## config.mk

```make
export PLATFORM = ihp-sg13g2
export DESIGN_NAME = serial_adder_ctrl
export DESIGN_NICKNAME = d
export VERILOG_FILES = /design/src/rtl/serial_adder_ctrl.sv
export SDC_FILE = /design/constraint.sdc
export NUM_CORES = 1
export LEC_CHECK = 0
export BUFFER_PORTS_ARGS = -buffer_cell sg13g2_buf_2
export CORE_UTILIZATION = 40
export CTS_BUF_LIST = sg13g2_buf_4 sg13g2_buf_8
export CTS_CLUSTER_DIAMETER = 200
export CTS_CLUSTER_SIZE = 8
export DETAILED_ROUTE_END_ITERATION = 8
export PLACE_DENSITY = 0.66
export SYNTH_ARGS = -nofsm -noshare
export SYNTH_HDL_FRONTEND = slang
export SYNTH_SLANG_ARGS = --single-unit
export TNS_END_PERCENT = 50
```

## constraint.sdc

```tcl
create_clock -name clk -period 1.8 [get_ports clk]
set_input_delay 0.54 -clock clk [delete_from_list [all_inputs] [get_ports clk]]
set_output_delay 0.54 -clock clk [all_outputs]
set_load 0.1 [all_outputs]
```

## src/rtl/serial_adder_ctrl.sv

```systemverilog
// Bit-serial adder controller: one full_adder cell processes WIDTH-bit operands LSB first.
// Optional macro SERIAL_ADD_OVF_EN adds the registered signed-overflow output ovf.

module full_adder (
  input  logic a,
  input  logic b,
  input  logic ci,
  output logic s,
  output logic co
);
  assign s  = a ^ b ^ ci;
  assign co = (a & b) | (ci & (a ^ b));
endmodule

module serial_adder_ctrl #(
  parameter int WIDTH = 8
) (
  input  logic             clk,
  input  logic             rst_n,
  input  logic             start,
  input  logic [WIDTH-1:0] a,
  input  logic [WIDTH-1:0] b,
  input  logic             cin,
  output logic             busy,
  output logic             done,
  output logic [WIDTH-1:0] sum,
  output logic             cout
`ifdef SERIAL_ADD_OVF_EN
  ,
  output logic             ovf
`endif
);

  localparam int CW = ($clog2(WIDTH) < 1) ? 1 : $clog2(WIDTH);

  typedef enum logic [1:0] {IDLE, SHIFT, DONE} state_t;

  state_t           state, state_next;
  logic [WIDTH-1:0] a_sh, b_sh;
  logic             carry_q;
  logic [CW-1:0]    count;
  logic             fa_s, fa_c;
  logic             last_bit;

  full_adder u_fa (
    .a  (a_sh[0]),
    .b  (b_sh[0]),
    .ci (carry_q),
    .s  (fa_s),
    .co (fa_c)
  );

  assign last_bit = (count == CW'(WIDTH - 1));

  always_ff @(posedge clk) begin
    if (!rst_n) state <= IDLE;
    else        state <= state_next;
  end

  always_comb begin
    state_next = state;
    busy       = 1'b0;
    done       = 1'b0;
    case (state)
      IDLE:  if (start) state_next = SHIFT;
      SHIFT: begin
        busy = 1'b1;
        if (last_bit) state_next = DONE;
      end
      DONE: begin
        done       = 1'b1;
        state_next = IDLE;
      end
      default: state_next = IDLE;
    endcase
  end

  // Result registers only change on an accepted start or while shifting, so they hold through DONE/IDLE.
  always_ff @(posedge clk) begin
    if (!rst_n) begin
      a_sh    <= '0;
      b_sh    <= '0;
      carry_q <= 1'b0;
      count   <= '0;
      sum     <= '0;
      cout    <= 1'b0;
`ifdef SERIAL_ADD_OVF_EN
      ovf     <= 1'b0;
`endif
    end else begin
      case (state)
        IDLE: begin
          if (start) begin
            a_sh    <= a;
            b_sh    <= b;
            carry_q <= cin;
            sum     <= '0;
            count   <= '0;
          end
        end
        SHIFT: begin
          sum     <= {fa_s, sum[WIDTH-1:1]};
          carry_q <= fa_c;
          a_sh    <= a_sh >> 1;
          b_sh    <= b_sh >> 1;
          count   <= count + CW'(1);
          if (last_bit) begin
            cout <= fa_c;
`ifdef SERIAL_ADD_OVF_EN
            ovf  <= carry_q ^ fa_c;
`endif
          end
        end
        default: ;
      endcase
    end
  end

endmodule

```

==> metrics.txt, run 1 <==
# TYPE chip_impl_metric gauge
chip_impl_metric{name="fin_skew",unit="ns"} 0.00465
chip_impl_metric{name="ys_types",unit=""} 29
chip_impl_metric{name="route.antenna.remaining_nets",unit=""} 0
chip_impl_metric{name="vias_in_the_first_global_route",unit=""} 1480
chip_impl_metric{name="final.setup.tns",unit="ns"} 0
chip_impl_info{name="end_kind",value="output pin"} 1
chip_impl_metric{name="synthSimpleGateAreaFrac",unit="%"} 25.4
chip_impl_metric{name="drt_first_iter_violations",unit=""} 79
chip_impl_metric{name="final-hold-violation-count",unit=""} 0
chip_impl_metric{name="tightest_slew",unit="ns"} 0.264
chip_impl_metric{name="via_per_inst",unit=""} 5.49
chip_impl_metric{name="syn2layout_area_growth",unit="%"} 21.9
chip_impl_metric{name="setup_viol_count_final",unit=""} 0
chip_impl_metric{name="pins_over_their_fanout_limit",unit=""} 0
chip_impl_metric{name="design.die.area",unit="um2"} 15000
chip_impl_metric{name="syn_inst_count",unit=""} 188
chip_impl_metric{name="num-fill-cells",unit=""} 440
chip_impl_metric{name="congestion_overflow_gr",unit=""} 0
chip_impl_metric{name="post_synth_xor_area_fraction",unit="%"} 0.474
chip_impl_info{name="critPathKind",value="flop to output pin"} 1
chip_impl_metric{name="clkSinkCount",unit=""} 31
chip_impl_metric{name="cts.repair_timing.setup_buffer_count",unit=""} 0
chip_impl_metric{name="yosys_warnings",unit=""} 1
chip_impl_metric{name="tritoncts.num_buffers",unit=""} 9
chip_impl_metric{name="tapCellCount",unit=""} 0
chip_impl_metric{name="maximum_number_of_pins_on_one_net_before_global_route_repair",unit=""} 9
chip_impl_metric{name="drt-pass1-iter-count",unit=""} 4
chip_impl_metric{name="synth.ff_latch_count",unit=""} 31
chip_impl_metric{name="max_clock_freq",unit="GHz"} 0.651
chip_impl_metric{name="place_area",unit="um2"} 3600
chip_impl_metric{name="postCtsResizedCells",unit=""} 0
chip_impl_metric{name="worst-endpoint-required",unit="ns"} 1.26
chip_impl_metric{name="core",unit="um2"} 7220
chip_impl_info{name="unrepaired_setup_endpoints_after_global_routing",value="false"} 1
chip_impl_info{name="outcome",value="finished, final reports clean"} 1
chip_impl_metric{name="initial_utilization",unit="%"} 42.4
chip_impl_metric{name="drc",unit=""} 0
chip_impl_metric{name="layout_worst_path_cycle_share",unit="%"} 85.3
chip_impl_metric{name="dp.final_hpwl",unit="um"} 4150
chip_impl_metric{name="syn_area_per_cell",unit="um2"} 16.3
chip_impl_metric{name="top_level_ports",unit=""} 31
chip_impl_metric{name="synthesis.area",unit="um2"} 3060
chip_impl_metric{name="die_x",unit="um"} 122
chip_impl_metric{name="finalWirelength",unit="um"} 5450
chip_impl_metric{name="worst_slew_margin_rel",unit="%"} 89.5
chip_impl_metric{name="post_layout_inst_area",unit="um2"} 3730
chip_impl_info{name="critical-path-slowest-cell",value="dfrbpq_1"} 1
chip_impl_info{name="cp-start-kind",value="flop"} 1
chip_impl_metric{name="timing.critical_path.buf_inv",unit=""} 3
chip_impl_metric{name="grt_first_pass_wirelength",unit="um"} 8860
chip_impl_metric{name="seq_area_frac_synth",unit="%"} 49.6
chip_impl_metric{name="slew_violations",unit=""} 0
chip_impl_info{name="crit_path_cell_trace",value="buf_1, nand2b_1, inv_1, buf_16"} 1
chip_impl_info{name="worst_path_dominant_cell_family",value="buffers and inverters"} 1
chip_impl_metric{name="synth_mux_area_share",unit="%"} 0.593
chip_impl_metric{name="finish.net_count",unit=""} 285
chip_impl_metric{name="critical_path_peak_fanout",unit=""} 8
chip_impl_metric{name="cts.hold.buffers_added",unit=""} 0
chip_impl_info{name="hold_path.class",value="flop to flop"} 1
chip_impl_metric{name="drive_gt1_share",unit="%"} 15.5
chip_impl_metric{name="timing.critical_path.slowest_cell_delay",unit="ns"} 0.19
chip_impl_metric{name="max-vdd-ir-drop",unit="mV"} 3.71
chip_impl_metric{name="pwrdens",unit="nW/um2"} 394
chip_impl_metric{name="post-route-min-period",unit="ns"} 1.54
chip_impl_info{name="clock-root-buffer",value="buf_4"} 1
chip_impl_metric{name="numPortBuffers",unit=""} 30
chip_impl_metric{name="track_usage",unit="%"} 5.34
chip_impl_metric{name="routability_driven_placement_congestion_ratio",unit=""} 0.479
chip_impl_metric{name="synth_compound_gate_area_share",unit="%"} 15.7
chip_impl_info{name="main_combinational_cell_family_by_area_after_synthesis",value="simple AND/OR/NAND/NOR gates"} 1
chip_impl_metric{name="crit_arrival",unit="ns"} 1.00
chip_impl_metric{name="worstSkewPairLatency",unit="ns"} 0.22
chip_impl_metric{name="die_y",unit="um"} 122
chip_impl_metric{name="wire_per_inst",unit="um"} 20.6
chip_impl_metric{name="power.static_leakage",unit="nW"} 232
chip_impl_info{name="cts_tree",value="built"} 1
chip_impl_metric{name="antenna_cells",unit=""} 0
chip_impl_metric{name="antenna_found_initial",unit=""} 0
chip_impl_metric{name="drv_cap",unit=""} 0
chip_impl_metric{name="deepest_level_of_the_cts_h_tree",unit=""} 3
chip_impl_info{name="dominantRegCellSynth",value="dfrbpq_1"} 1
chip_impl_metric{name="clock_path_buffers",unit=""} 2
chip_impl_metric{name="floorplan.rows",unit=""} 22
chip_impl_metric{name="route.vias.total",unit=""} 1449
chip_impl_metric{name="path_clk_slew",unit="ns"} 0.04
[layout by cell type, fill, tap and decap left out]
cell type   n
a221oi_1   14
mux2_1      1
or4_1       2
nor4_1      1
a22oi_1     1
inv_1      18
nand2_2     1
buf_4       9
nand4_1     2
and2_1      3
nand3_1     4
nor3_1      1
buf_16      1
tiehi      31
a21oi_1    14
or2_1       1
nand2b_1    2
a21o_1      1
dfrbpq_1   31
buf_1      21
nor2_1      5
nand2_1    23
and3_1     14
o21ai_1    14
buf_2      30
and4_1      1
nand3b_1   15
nor2b_1     2
xnor2_1     1
[cell usage after synthesis, types with 2 or more instances]
cell type	number	area share, %
dfrbpq_1	31	50
nand2_1	23	5.5
inv_1	17	3.0
nand3b_1	15	6.2
a21oi_1	14	4.1
a221oi_1	14	6.6
and3_1	14	5.8
o21ai_1	14	4.1
buf_1	7	1.7
buf_2	7	2.1
nor2_1	5	1.2
nand3_1	4	1.2
and2_1	3	0.89
nand2b_1	2	0.59
nand4_1	2	0.71
nor2b_1	2	0.59
or4_1	2	0.95
[cell families after synthesis]
| logic type | count (synthesis) |
|---|---|
| compound gates | 44 |
| xor+xnor | 1 |
| buf+inv | 33 |
| flops | 31 |
| mux | 1 |
| other cells | 1 |
| simple gates | 77 |
[power breakdown]
| part | internal (mW) | switching, mW |
|---|---|---|
| combinational | 0.0554 | 0.0776 |
| sequential | 0.972 | 0.0136 |
| clock | 0.184 | 0.167 |
[through the flow]
stage / std cells / total power, mW / hold slack, ns / worst slack, ns / util, %
after global routing: 264 / 1.53 / 0.328 / 0.151 / 51.7
after detailed placement: 254 / 1.13 / 0.297 / 0.333 / 49.8
final: 264 / 1.47 / 0.304 / 0.264 / 51.7
after CTS: 264 / 1.48 / 0.308 / 0.241 / 51.7
after global placement: 254 / 1.13 / 0.292 / 0.391 / 49.8
after floorplan: 218 / 1.09 / 0.281 / 0.166 / -
[worst register-to-register path, stage by stage (launching register included)]
cell and delay (ns):
dfrbpq_1 0.23, buf_1 0.13, nand2b_1 0.11, buf_1 0.18, buf_1 0.19, nand2_1 0.09, a221oi_1 0.13
[sequential cells by signal, indices dropped and copies added, names as in the netlist]
signal	cells
cout	1
count	3
state	2
b_sh	8
carry_q	1
sum	8
a_sh	8
[final timing paths]
kind | slack [ns] | start | endpoint | cells past startpoint
setup / recovery | 0.26 | state[0]$_SDFFE_PN0P_ | busy | 4
hold / removal | 0.30 | b_sh[4]$_SDFFE_PN0P_ | b_sh[4]$_SDFFE_PN0P_ | 2
setup reg to reg | 0.60 | state[1]$_SDFFE_PN0P_ | a_sh[5]$_SDFFE_PN0P_ | 6
hold reg to reg | 0.30 | b_sh[4]$_SDFFE_PN0P_ | b_sh[4]$_SDFFE_PN0P_ | 2
[per-layer routing]
metal	track usage (%)	wire length [um]	part of all wire, %	up-vias
Metal1	-	-	-	809
Metal4	0.154	170	3.1	0
Metal2	13.3	2940	54	617
Metal5	0	0	0	-
Metal3	8.55	2340	43	23
[final cells by class]
type	count	area, um2	share of cell area [%]
Clock inverter	1	5.44	0.146
Tie cell	31	225	6.03
Sequential cell	31	1520	40.7
Multi-Input combinational cell	123	1290	34.6
Inverter	17	92.5	2.48
Clock buffer	9	131	3.50
Timing Repair Buffer	52	470	12.6
Note: power is estimated with default switching activity, not from simulation.
==> inputs of run 2 (changes only) <==
Settings changed: PLACE_DENSITY 0.66 to 0.58.
==> run 2 against run 1 <==
  * Die area did not move
  * Sequential cell count did not move
  * Clock skew is 0.0025 ns lower
  * Global-route usage grew 0.27 points
  * Maximum frequency up 5.3%
  * Highest routed layer unchanged
  * Total power about the same
  * Non-clock buffer count unchanged
  * Wire length rose by 8.0%
  * Combinational power is essentially flat
  * Clock-buffer cell count stayed put
==> metrics.txt, run 2 (same netlist as run 1, synthesis figures left out) <==
# TYPE chip_impl_metric gauge
chip_impl_metric{name="syn2layout_area_growth",unit="%"} 23.1
chip_impl_metric{name="r2r_cells",unit=""} 6
chip_impl_metric{name="timing.critical_path.buf_inv",unit=""} 2
chip_impl_metric{name="via_per_inst",unit=""} 5.60
chip_impl_metric{name="floorplan.rows",unit=""} 22
chip_impl_metric{name="critical_path_peak_fanout",unit=""} 8
chip_impl_metric{name="top_level_ports",unit=""} 31
chip_impl_metric{name="deepest_level_of_the_cts_h_tree",unit=""} 3
chip_impl_metric{name="final.setup.tns",unit="ns"} 0
chip_impl_metric{name="congestion_overflow_gr",unit=""} 0
chip_impl_metric{name="clock_path_buffers",unit=""} 2
chip_impl_metric{name="path_clk_slew",unit="ns"} 0.04
chip_impl_metric{name="max-vdd-ir-drop",unit="mV"} 3.48
chip_impl_metric{name="numPortBuffers",unit=""} 30
chip_impl_metric{name="drt-pass1-iter-count",unit=""} 4
chip_impl_metric{name="core",unit="um2"} 7220
chip_impl_metric{name="slew_violations",unit=""} 0
chip_impl_info{name="crit_path_cell_trace",value="inv_1, nor2_1, buf_16"} 1
chip_impl_metric{name="tapCellCount",unit=""} 0
chip_impl_metric{name="internal_power",unit="mW"} 1.21
chip_impl_metric{name="pwrdens",unit="nW/um2"} 390
chip_impl_metric{name="routability_driven_placement_congestion_ratio",unit=""} 0.500
chip_impl_metric{name="initial_utilization",unit="%"} 42.4
chip_impl_info{name="layout.cells.most_common_list",value="dfrbpq_1 (31), tiehi (31), buf_2 (29)"} 1
chip_impl_metric{name="setup_viol_count_final",unit=""} 0
chip_impl_metric{name="power.switching_fraction",unit="%"} 17.6
chip_impl_metric{name="drive_gt1_share",unit="%"} 15.5
chip_impl_metric{name="route.metal3.wl",unit="um"} 2570
chip_impl_metric{name="antenna_found_initial",unit=""} 0
chip_impl_metric{name="layout_worst_path_cycle_share",unit="%"} 81.1
chip_impl_metric{name="max_clock_freq",unit="GHz"} 0.685
chip_impl_metric{name="route.antenna.remaining_nets",unit=""} 0
chip_impl_metric{name="design.die.area",unit="um2"} 15000
chip_impl_metric{name="clkSinkCount",unit=""} 31
chip_impl_metric{name="track_usage",unit="%"} 5.61
chip_impl_metric{name="drv_cap",unit=""} 0
chip_impl_info{name="hold_path_startpoint",value="b_sh[4]$_SDFFE_PN0P_"} 1
chip_impl_info{name="cp-start-kind",value="flop"} 1
chip_impl_metric{name="finish.net_count",unit=""} 285
chip_impl_metric{name="wire_per_inst",unit="um"} 22.3
chip_impl_metric{name="tightest_slew",unit="ns"} 0.347
chip_impl_metric{name="wirelength_metal2",unit="um"} 3150
chip_impl_metric{name="detailroute.wirelength.metal4",unit="um"} 167
chip_impl_info{name="outcome",value="finished, final reports clean"} 1
chip_impl_info{name="critPathKind",value="flop to output pin"} 1
chip_impl_metric{name="route.vias.total",unit=""} 1478
chip_impl_metric{name="die_x",unit="um"} 122
chip_impl_info{name="route.top_layer_used",value="Metal4"} 1
chip_impl_metric{name="grt_first_pass_wirelength",unit="um"} 9410
chip_impl_metric{name="power.static_leakage",unit="nW"} 230
chip_impl_metric{name="postCtsResizedCells",unit=""} 0
chip_impl_metric{name="dp.final_hpwl",unit="um"} 4520
chip_impl_info{name="cts_tree",value="built"} 1
chip_impl_metric{name="timing.reg2reg.setup_slack",unit="ns"} 0.54
chip_impl_info{name="worst_path_dominant_cell_family",value="buffers and inverters"} 1
chip_impl_metric{name="worstSkewPairLatency",unit="ns"} 0.22
chip_impl_info{name="r2r-start",value="state[0]$_SDFFE_PN0P_"} 1
chip_impl_info{name="clock-root-buffer",value="buf_4"} 1
chip_impl_metric{name="drt_first_iter_violations",unit=""} 93
chip_impl_info{name="worst_r2r_endpoint",value="b_sh[6]$_SDFFE_PN0P_"} 1
chip_impl_metric{name="worst_slew_margin_rel",unit="%"} 86.2
chip_impl_metric{name="tritoncts.num_buffers",unit=""} 9
chip_impl_metric{name="die_y",unit="um"} 122
chip_impl_metric{name="drc",unit=""} 0
chip_impl_metric{name="post-route-min-period",unit="ns"} 1.46
chip_impl_metric{name="timing.critical_path.slowest_cell_delay",unit="ns"} 0.25
chip_impl_metric{name="antenna_cells",unit=""} 0
chip_impl_metric{name="clock_power_share",unit="%"} 23.7
chip_impl_info{name="largestRegisters",value="a_sh (8), b_sh (8), sum (8)"} 1
chip_impl_metric{name="cts.repair_timing.setup_buffer_count",unit=""} 0
chip_impl_info{name="unrepaired_setup_endpoints_after_global_routing",value="false"} 1
chip_impl_metric{name="power_frac_comb",unit="%"} 9.2
chip_impl_metric{name="crit_arrival",unit="ns"} 0.92
chip_impl_info{name="end_kind",value="output pin"} 1
chip_impl_metric{name="fin_skew",unit="ns"} 0.00218
chip_impl_info{name="worst_hold_path.endpoint",value="b_sh[4]$_SDFFE_PN0P_"} 1
chip_impl_metric{name="vias_in_the_first_global_route",unit=""} 1547
chip_impl_metric{name="pins_over_their_fanout_limit",unit=""} 0
chip_impl_metric{name="final-hold-violation-count",unit=""} 0
chip_impl_metric{name="finalWirelength",unit="um"} 5890
chip_impl_metric{name="postLayoutCoreUtil",unit="%"} 52.2
chip_impl_info{name="hold_path.class",value="flop to flop"} 1
chip_impl_metric{name="pwr-share-seq",unit="%"} 67.1
chip_impl_metric{name="p_switching",unit="uW"} 259
chip_impl_metric{name="worst-endpoint-required",unit="ns"} 1.26
chip_impl_metric{name="maximum_number_of_pins_on_one_net_before_global_route_repair",unit=""} 9
chip_impl_metric{name="hold_path_depth",unit=""} 2
chip_impl_info{name="critical-path-slowest-cell",value="dfrbpq_1"} 1
chip_impl_metric{name="cts.hold.buffers_added",unit=""} 0
run 2: power groups by stage:
stage / Sequential [mW] / Combinational, mW / Clock [mW]
after floorplan: 0.999 / 0.0888 / 0
after global placement: 0.996 / 0.131 / 0
after detailed placement: 0.997 / 0.134 / 0
after CTS: 0.987 / 0.135 / 0.359
after global routing: 0.989 / 0.151 / 0.391
final: 0.987 / 0.135 / 0.349
run 2: worst min-delay path: cells and delay by family (launching register included):
family,cells,cell delay (ns)
DFF,1,0.18
AOI/OAI and AO/OA,1,0.06
buffers and inverters,1,0.03
run 2: how the worst max path moves through the flow:
stage	from	endpoint	slack [ns]	cells past startpoint
4_1_cts	state[1]$_SDFFE_PN0P_	done	0.30	3
2_1_floorplan	state[1]$_SDFFE_PN0P_	done	0.17	3
5_1_grt	state[1]$_SDFFE_PN0P_	done	0.25	3
3_3_place_gp	start	b_sh[0]$_SDFFE_PN0P_	0.39	6
6_report	state[1]$_SDFFE_PN0P_	done	0.34	3
3_5_place_dp	start	b_sh[6]$_SDFFE_PN0P_	0.33	6
run 2: layout make-up:
cell class                      count  area (um2)
Clock buffer                        9         131
Clock inverter                      1        5.44
Fill cell                         432        3460
Inverter                           17        92.5
Multi-Input combinational cell    123        1290
Sequential cell                    31        1520
Tie cell                           31         225
Timing Repair Buffer               52         506
run 2: through the flow:
step	setup WS (ns)	hold slack (ns)	area, um2	instances	power [mW]
5_1_grt	0.247	0.328	3770	264	1.53
3_3_place_gp	0.392	0.292	3630	254	1.13
2_1_floorplan	0.166	0.281	3280	218	1.09
4_1_cts	0.304	0.308	3770	264	1.48
3_5_place_dp	0.330	0.296	3630	254	1.13
6_report	0.341	0.308	3770	264	1.47
run 2: metal layers:
layer   up-vias  GRT usage (%)
Metal5        -              0
Metal4        0              0
Metal3       34           8.83
Metal2      640           14.3
Metal1      804              -
==> inputs of run 3 (changes only) <==
Settings changed: PLACE_DENSITY 0.58 to 0.6.
Clock period 1.8 ns to 1.3 ns, I/O delays scaled along.
==> run 3 against run 2 <==
  * Clock skew up 0.0028 ns
  * Wire length fell by 6.3%
  * Clock-buffer cell count unchanged
  * Sequential cell count stayed put
  * Critical path depth unchanged
  * First-iteration DRC count is 13% lower
  * Critical path type unchanged
  * Highest routed layer is now Metal5
==> metrics.txt, run 3 (same netlist as run 1, synthesis figures left out) <==
# TYPE chip_impl_metric gauge
chip_impl_metric{name="antenna_found_initial",unit=""} 0
chip_impl_metric{name="top_level_ports",unit=""} 31
chip_impl_metric{name="finalPower",unit="mW"} 2.03
chip_impl_metric{name="wire_per_inst",unit="um"} 20.7
chip_impl_metric{name="worstSkewPairLatency",unit="ns"} 0.22
chip_impl_metric{name="max-vdd-ir-drop",unit="mV"} 9.15
chip_impl_metric{name="num-fill-cells",unit=""} 420
chip_impl_metric{name="slew_violations",unit=""} 0
chip_impl_metric{name="cts.repair_timing.setup_buffer_count",unit=""} 0
chip_impl_metric{name="postLayoutCoreUtil",unit="%"} 52.6
chip_impl_metric{name="multi_input_comb_area",unit="um2"} 1290
chip_impl_metric{name="via_per_inst",unit=""} 5.28
chip_impl_metric{name="path_clk_slew",unit="ns"} 0.04
chip_impl_info{name="hold_path.class",value="flop to flop"} 1
chip_impl_metric{name="final.setup.tns",unit="ns"} 0
chip_impl_metric{name="syn2layout_area_growth",unit="%"} 24.2
chip_impl_metric{name="numPortBuffers",unit=""} 30
chip_impl_info{name="layout.cells.most_common_list",value="tiehi (31), dfrbpq_1 (29), buf_2 (29)"} 1
chip_impl_info{name="mostFrequentLayoutCell",value="tiehi"} 1
chip_impl_metric{name="drt-pass1-iter-count",unit=""} 4
chip_impl_metric{name="maximum_number_of_pins_on_one_net_before_global_route_repair",unit=""} 9
chip_impl_info{name="unrepaired_setup_endpoints_after_global_routing",value="false"} 1
chip_impl_metric{name="track_usage",unit="%"} 5.49
chip_impl_metric{name="floorplan.rows",unit=""} 22
chip_impl_metric{name="tapCellCount",unit=""} 0
chip_impl_metric{name="drc",unit=""} 0
chip_impl_metric{name="route.antenna.remaining_nets",unit=""} 0
chip_impl_metric{name="critical_path_peak_fanout",unit=""} 8
chip_impl_metric{name="design.die.area",unit="um2"} 15000
chip_impl_metric{name="drive_gt1_share",unit="%"} 17.2
chip_impl_metric{name="congestion_overflow_gr",unit=""} 0
chip_impl_metric{name="vias_in_the_first_global_route",unit=""} 1552
chip_impl_metric{name="final-hold-violation-count",unit=""} 0
chip_impl_metric{name="dpl.cell_count",unit=""} 257
chip_impl_metric{name="drv_cap",unit=""} 0
chip_impl_metric{name="tritoncts.num_buffers",unit=""} 9
chip_impl_metric{name="non_filler_cells_in_the_finished_layout",unit=""} 267
chip_impl_metric{name="dp.final_hpwl",unit="um"} 4290
chip_impl_metric{name="die_x",unit="um"} 122
chip_impl_metric{name="power_frac_comb",unit="%"} 9.1
chip_impl_info{name="cp-start-kind",value="flop"} 1
chip_impl_metric{name="power.static_leakage",unit="nW"} 231
chip_impl_info{name="clock-root-buffer",value="buf_4"} 1
chip_impl_metric{name="pwrdens",unit="nW/um2"} 534
chip_impl_metric{name="max_clock_freq",unit="GHz"} 0.860
chip_impl_metric{name="cts.hold.buffers_added",unit=""} 0
chip_impl_metric{name="die_y",unit="um"} 122
chip_impl_metric{name="clock_power_share",unit="%"} 23.5
chip_impl_metric{name="initial_utilization",unit="%"} 42.4
chip_impl_metric{name="pins_over_their_fanout_limit",unit=""} 0
chip_impl_metric{name="final-seq-area",unit="um2"} 1520
chip_impl_metric{name="routability_driven_placement_congestion_ratio",unit=""} 0.479
chip_impl_metric{name="drt_first_iter_violations",unit=""} 81
chip_impl_info{name="cts_tree",value="built"} 1
chip_impl_metric{name="tightest_slew",unit="ns"} 0.241
chip_impl_metric{name="clock_path_buffers",unit=""} 2
chip_impl_metric{name="worst-endpoint-required",unit="ns"} 0.91
chip_impl_metric{name="antenna_cells",unit=""} 0
chip_impl_metric{name="internal_power",unit="mW"} 1.68
chip_impl_metric{name="worst_slew_margin_rel",unit="%"} 90.4
chip_impl_info{name="critPathKind",value="flop to output pin"} 1
chip_impl_info{name="outcome",value="finished, final reports clean"} 1
chip_impl_metric{name="setup_viol_count_final",unit=""} 0
chip_impl_metric{name="layout_worst_path_cycle_share",unit="%"} 89.5
chip_impl_metric{name="finalWirelength",unit="um"} 5520
chip_impl_metric{name="p_switching",unit="uW"} 351
chip_impl_metric{name="core",unit="um2"} 7220
chip_impl_metric{name="fin_worst_hold_slack",unit="ns"} 0.307
chip_impl_metric{name="grt_first_pass_wirelength",unit="um"} 9160
chip_impl_metric{name="crit_arrival",unit="ns"} 0.77
chip_impl_metric{name="fin_skew",unit="ns"} 0.00498
chip_impl_metric{name="deepest_level_of_the_cts_h_tree",unit=""} 3
chip_impl_metric{name="finish.net_count",unit=""} 288
chip_impl_metric{name="route.vias.total",unit=""} 1409
chip_impl_metric{name="pwr-share-seq",unit="%"} 67.3
chip_impl_info{name="largestRegisters",value="a_sh (8), b_sh (8), sum (8)"} 1
chip_impl_metric{name="post-route-min-period",unit="ns"} 1.16
chip_impl_metric{name="power.switching_fraction",unit="%"} 17.3
chip_impl_info{name="end_kind",value="output pin"} 1
chip_impl_metric{name="clkSinkCount",unit=""} 31
## run 3: power by group through the flow
stage	logic, mW	registers [mW]	clock network (mW)
after floorplan	0.123	1.38	0
after global placement	0.185	1.38	0
after detailed placement	0.185	1.38	0
after CTS	0.185	1.37	0.498
after global routing	0.209	1.37	0.539
final	0.185	1.37	0.478
## run 3: critical path, cell delays in order, from the launching register on
cell and delay [ns]:
dfrbpq_2 0.23, inv_2 0.09, nor2_2 0.12, buf_16 0.12
## run 3: metrics by stage
stage | instance area [um2] | worst slack [ns]
2_1_floorplan | 3280 | 0.0913
3_3_place_gp | 3660 | 0.141
3_5_place_dp | 3660 | 0.111
4_1_cts | 3800 | 0.00758
5_1_grt | 3800 | 0.0555
6_report | 3800 | 0.137
## run 3: final timing paths
path	startpoint	end	slack, ns	depth (start not counted)
worst max register to register	state[1]$_SDFFE_PN0P_	carry_q$_SDFFE_PN0P_	0.28	5
worst max-delay path	state[1]$_SDFFE_PN0P_	done	0.14	3
worst min register to register	sum[1]$_SDFFE_PN0P_	sum[0]$_SDFFE_PN0P_	0.31	2
worst min-delay path	sum[1]$_SDFFE_PN0P_	sum[0]$_SDFFE_PN0P_	0.31	2
## run 3: layout make-up
class | count | share of cell area [%]
clock inverters | 1 | 0.143
flip-flops and latches | 31 | 40.0
inverters | 17 | 2.53
clock buffers | 9 | 3.44
tie cells | 31 | 5.92
multi-input cells | 123 | 34.0
repair buffers | 55 | 13.9
## run 3: metal layers
layer / vias up / GRT usage, % / wire length [um]
Metal5: - / 0 / 20
Metal4: 3 / 0 / 8
Metal3: 6 / 9.15 / 2390
Metal2: 585 / 13.3 / 3100
Metal1: 815 / - / -
## run 3: repair_timing
item	CTS	global route
setup endpoints to repair	1	2
gates resized for setup	1	3
pin swaps	0	0
gates cloned	0	0
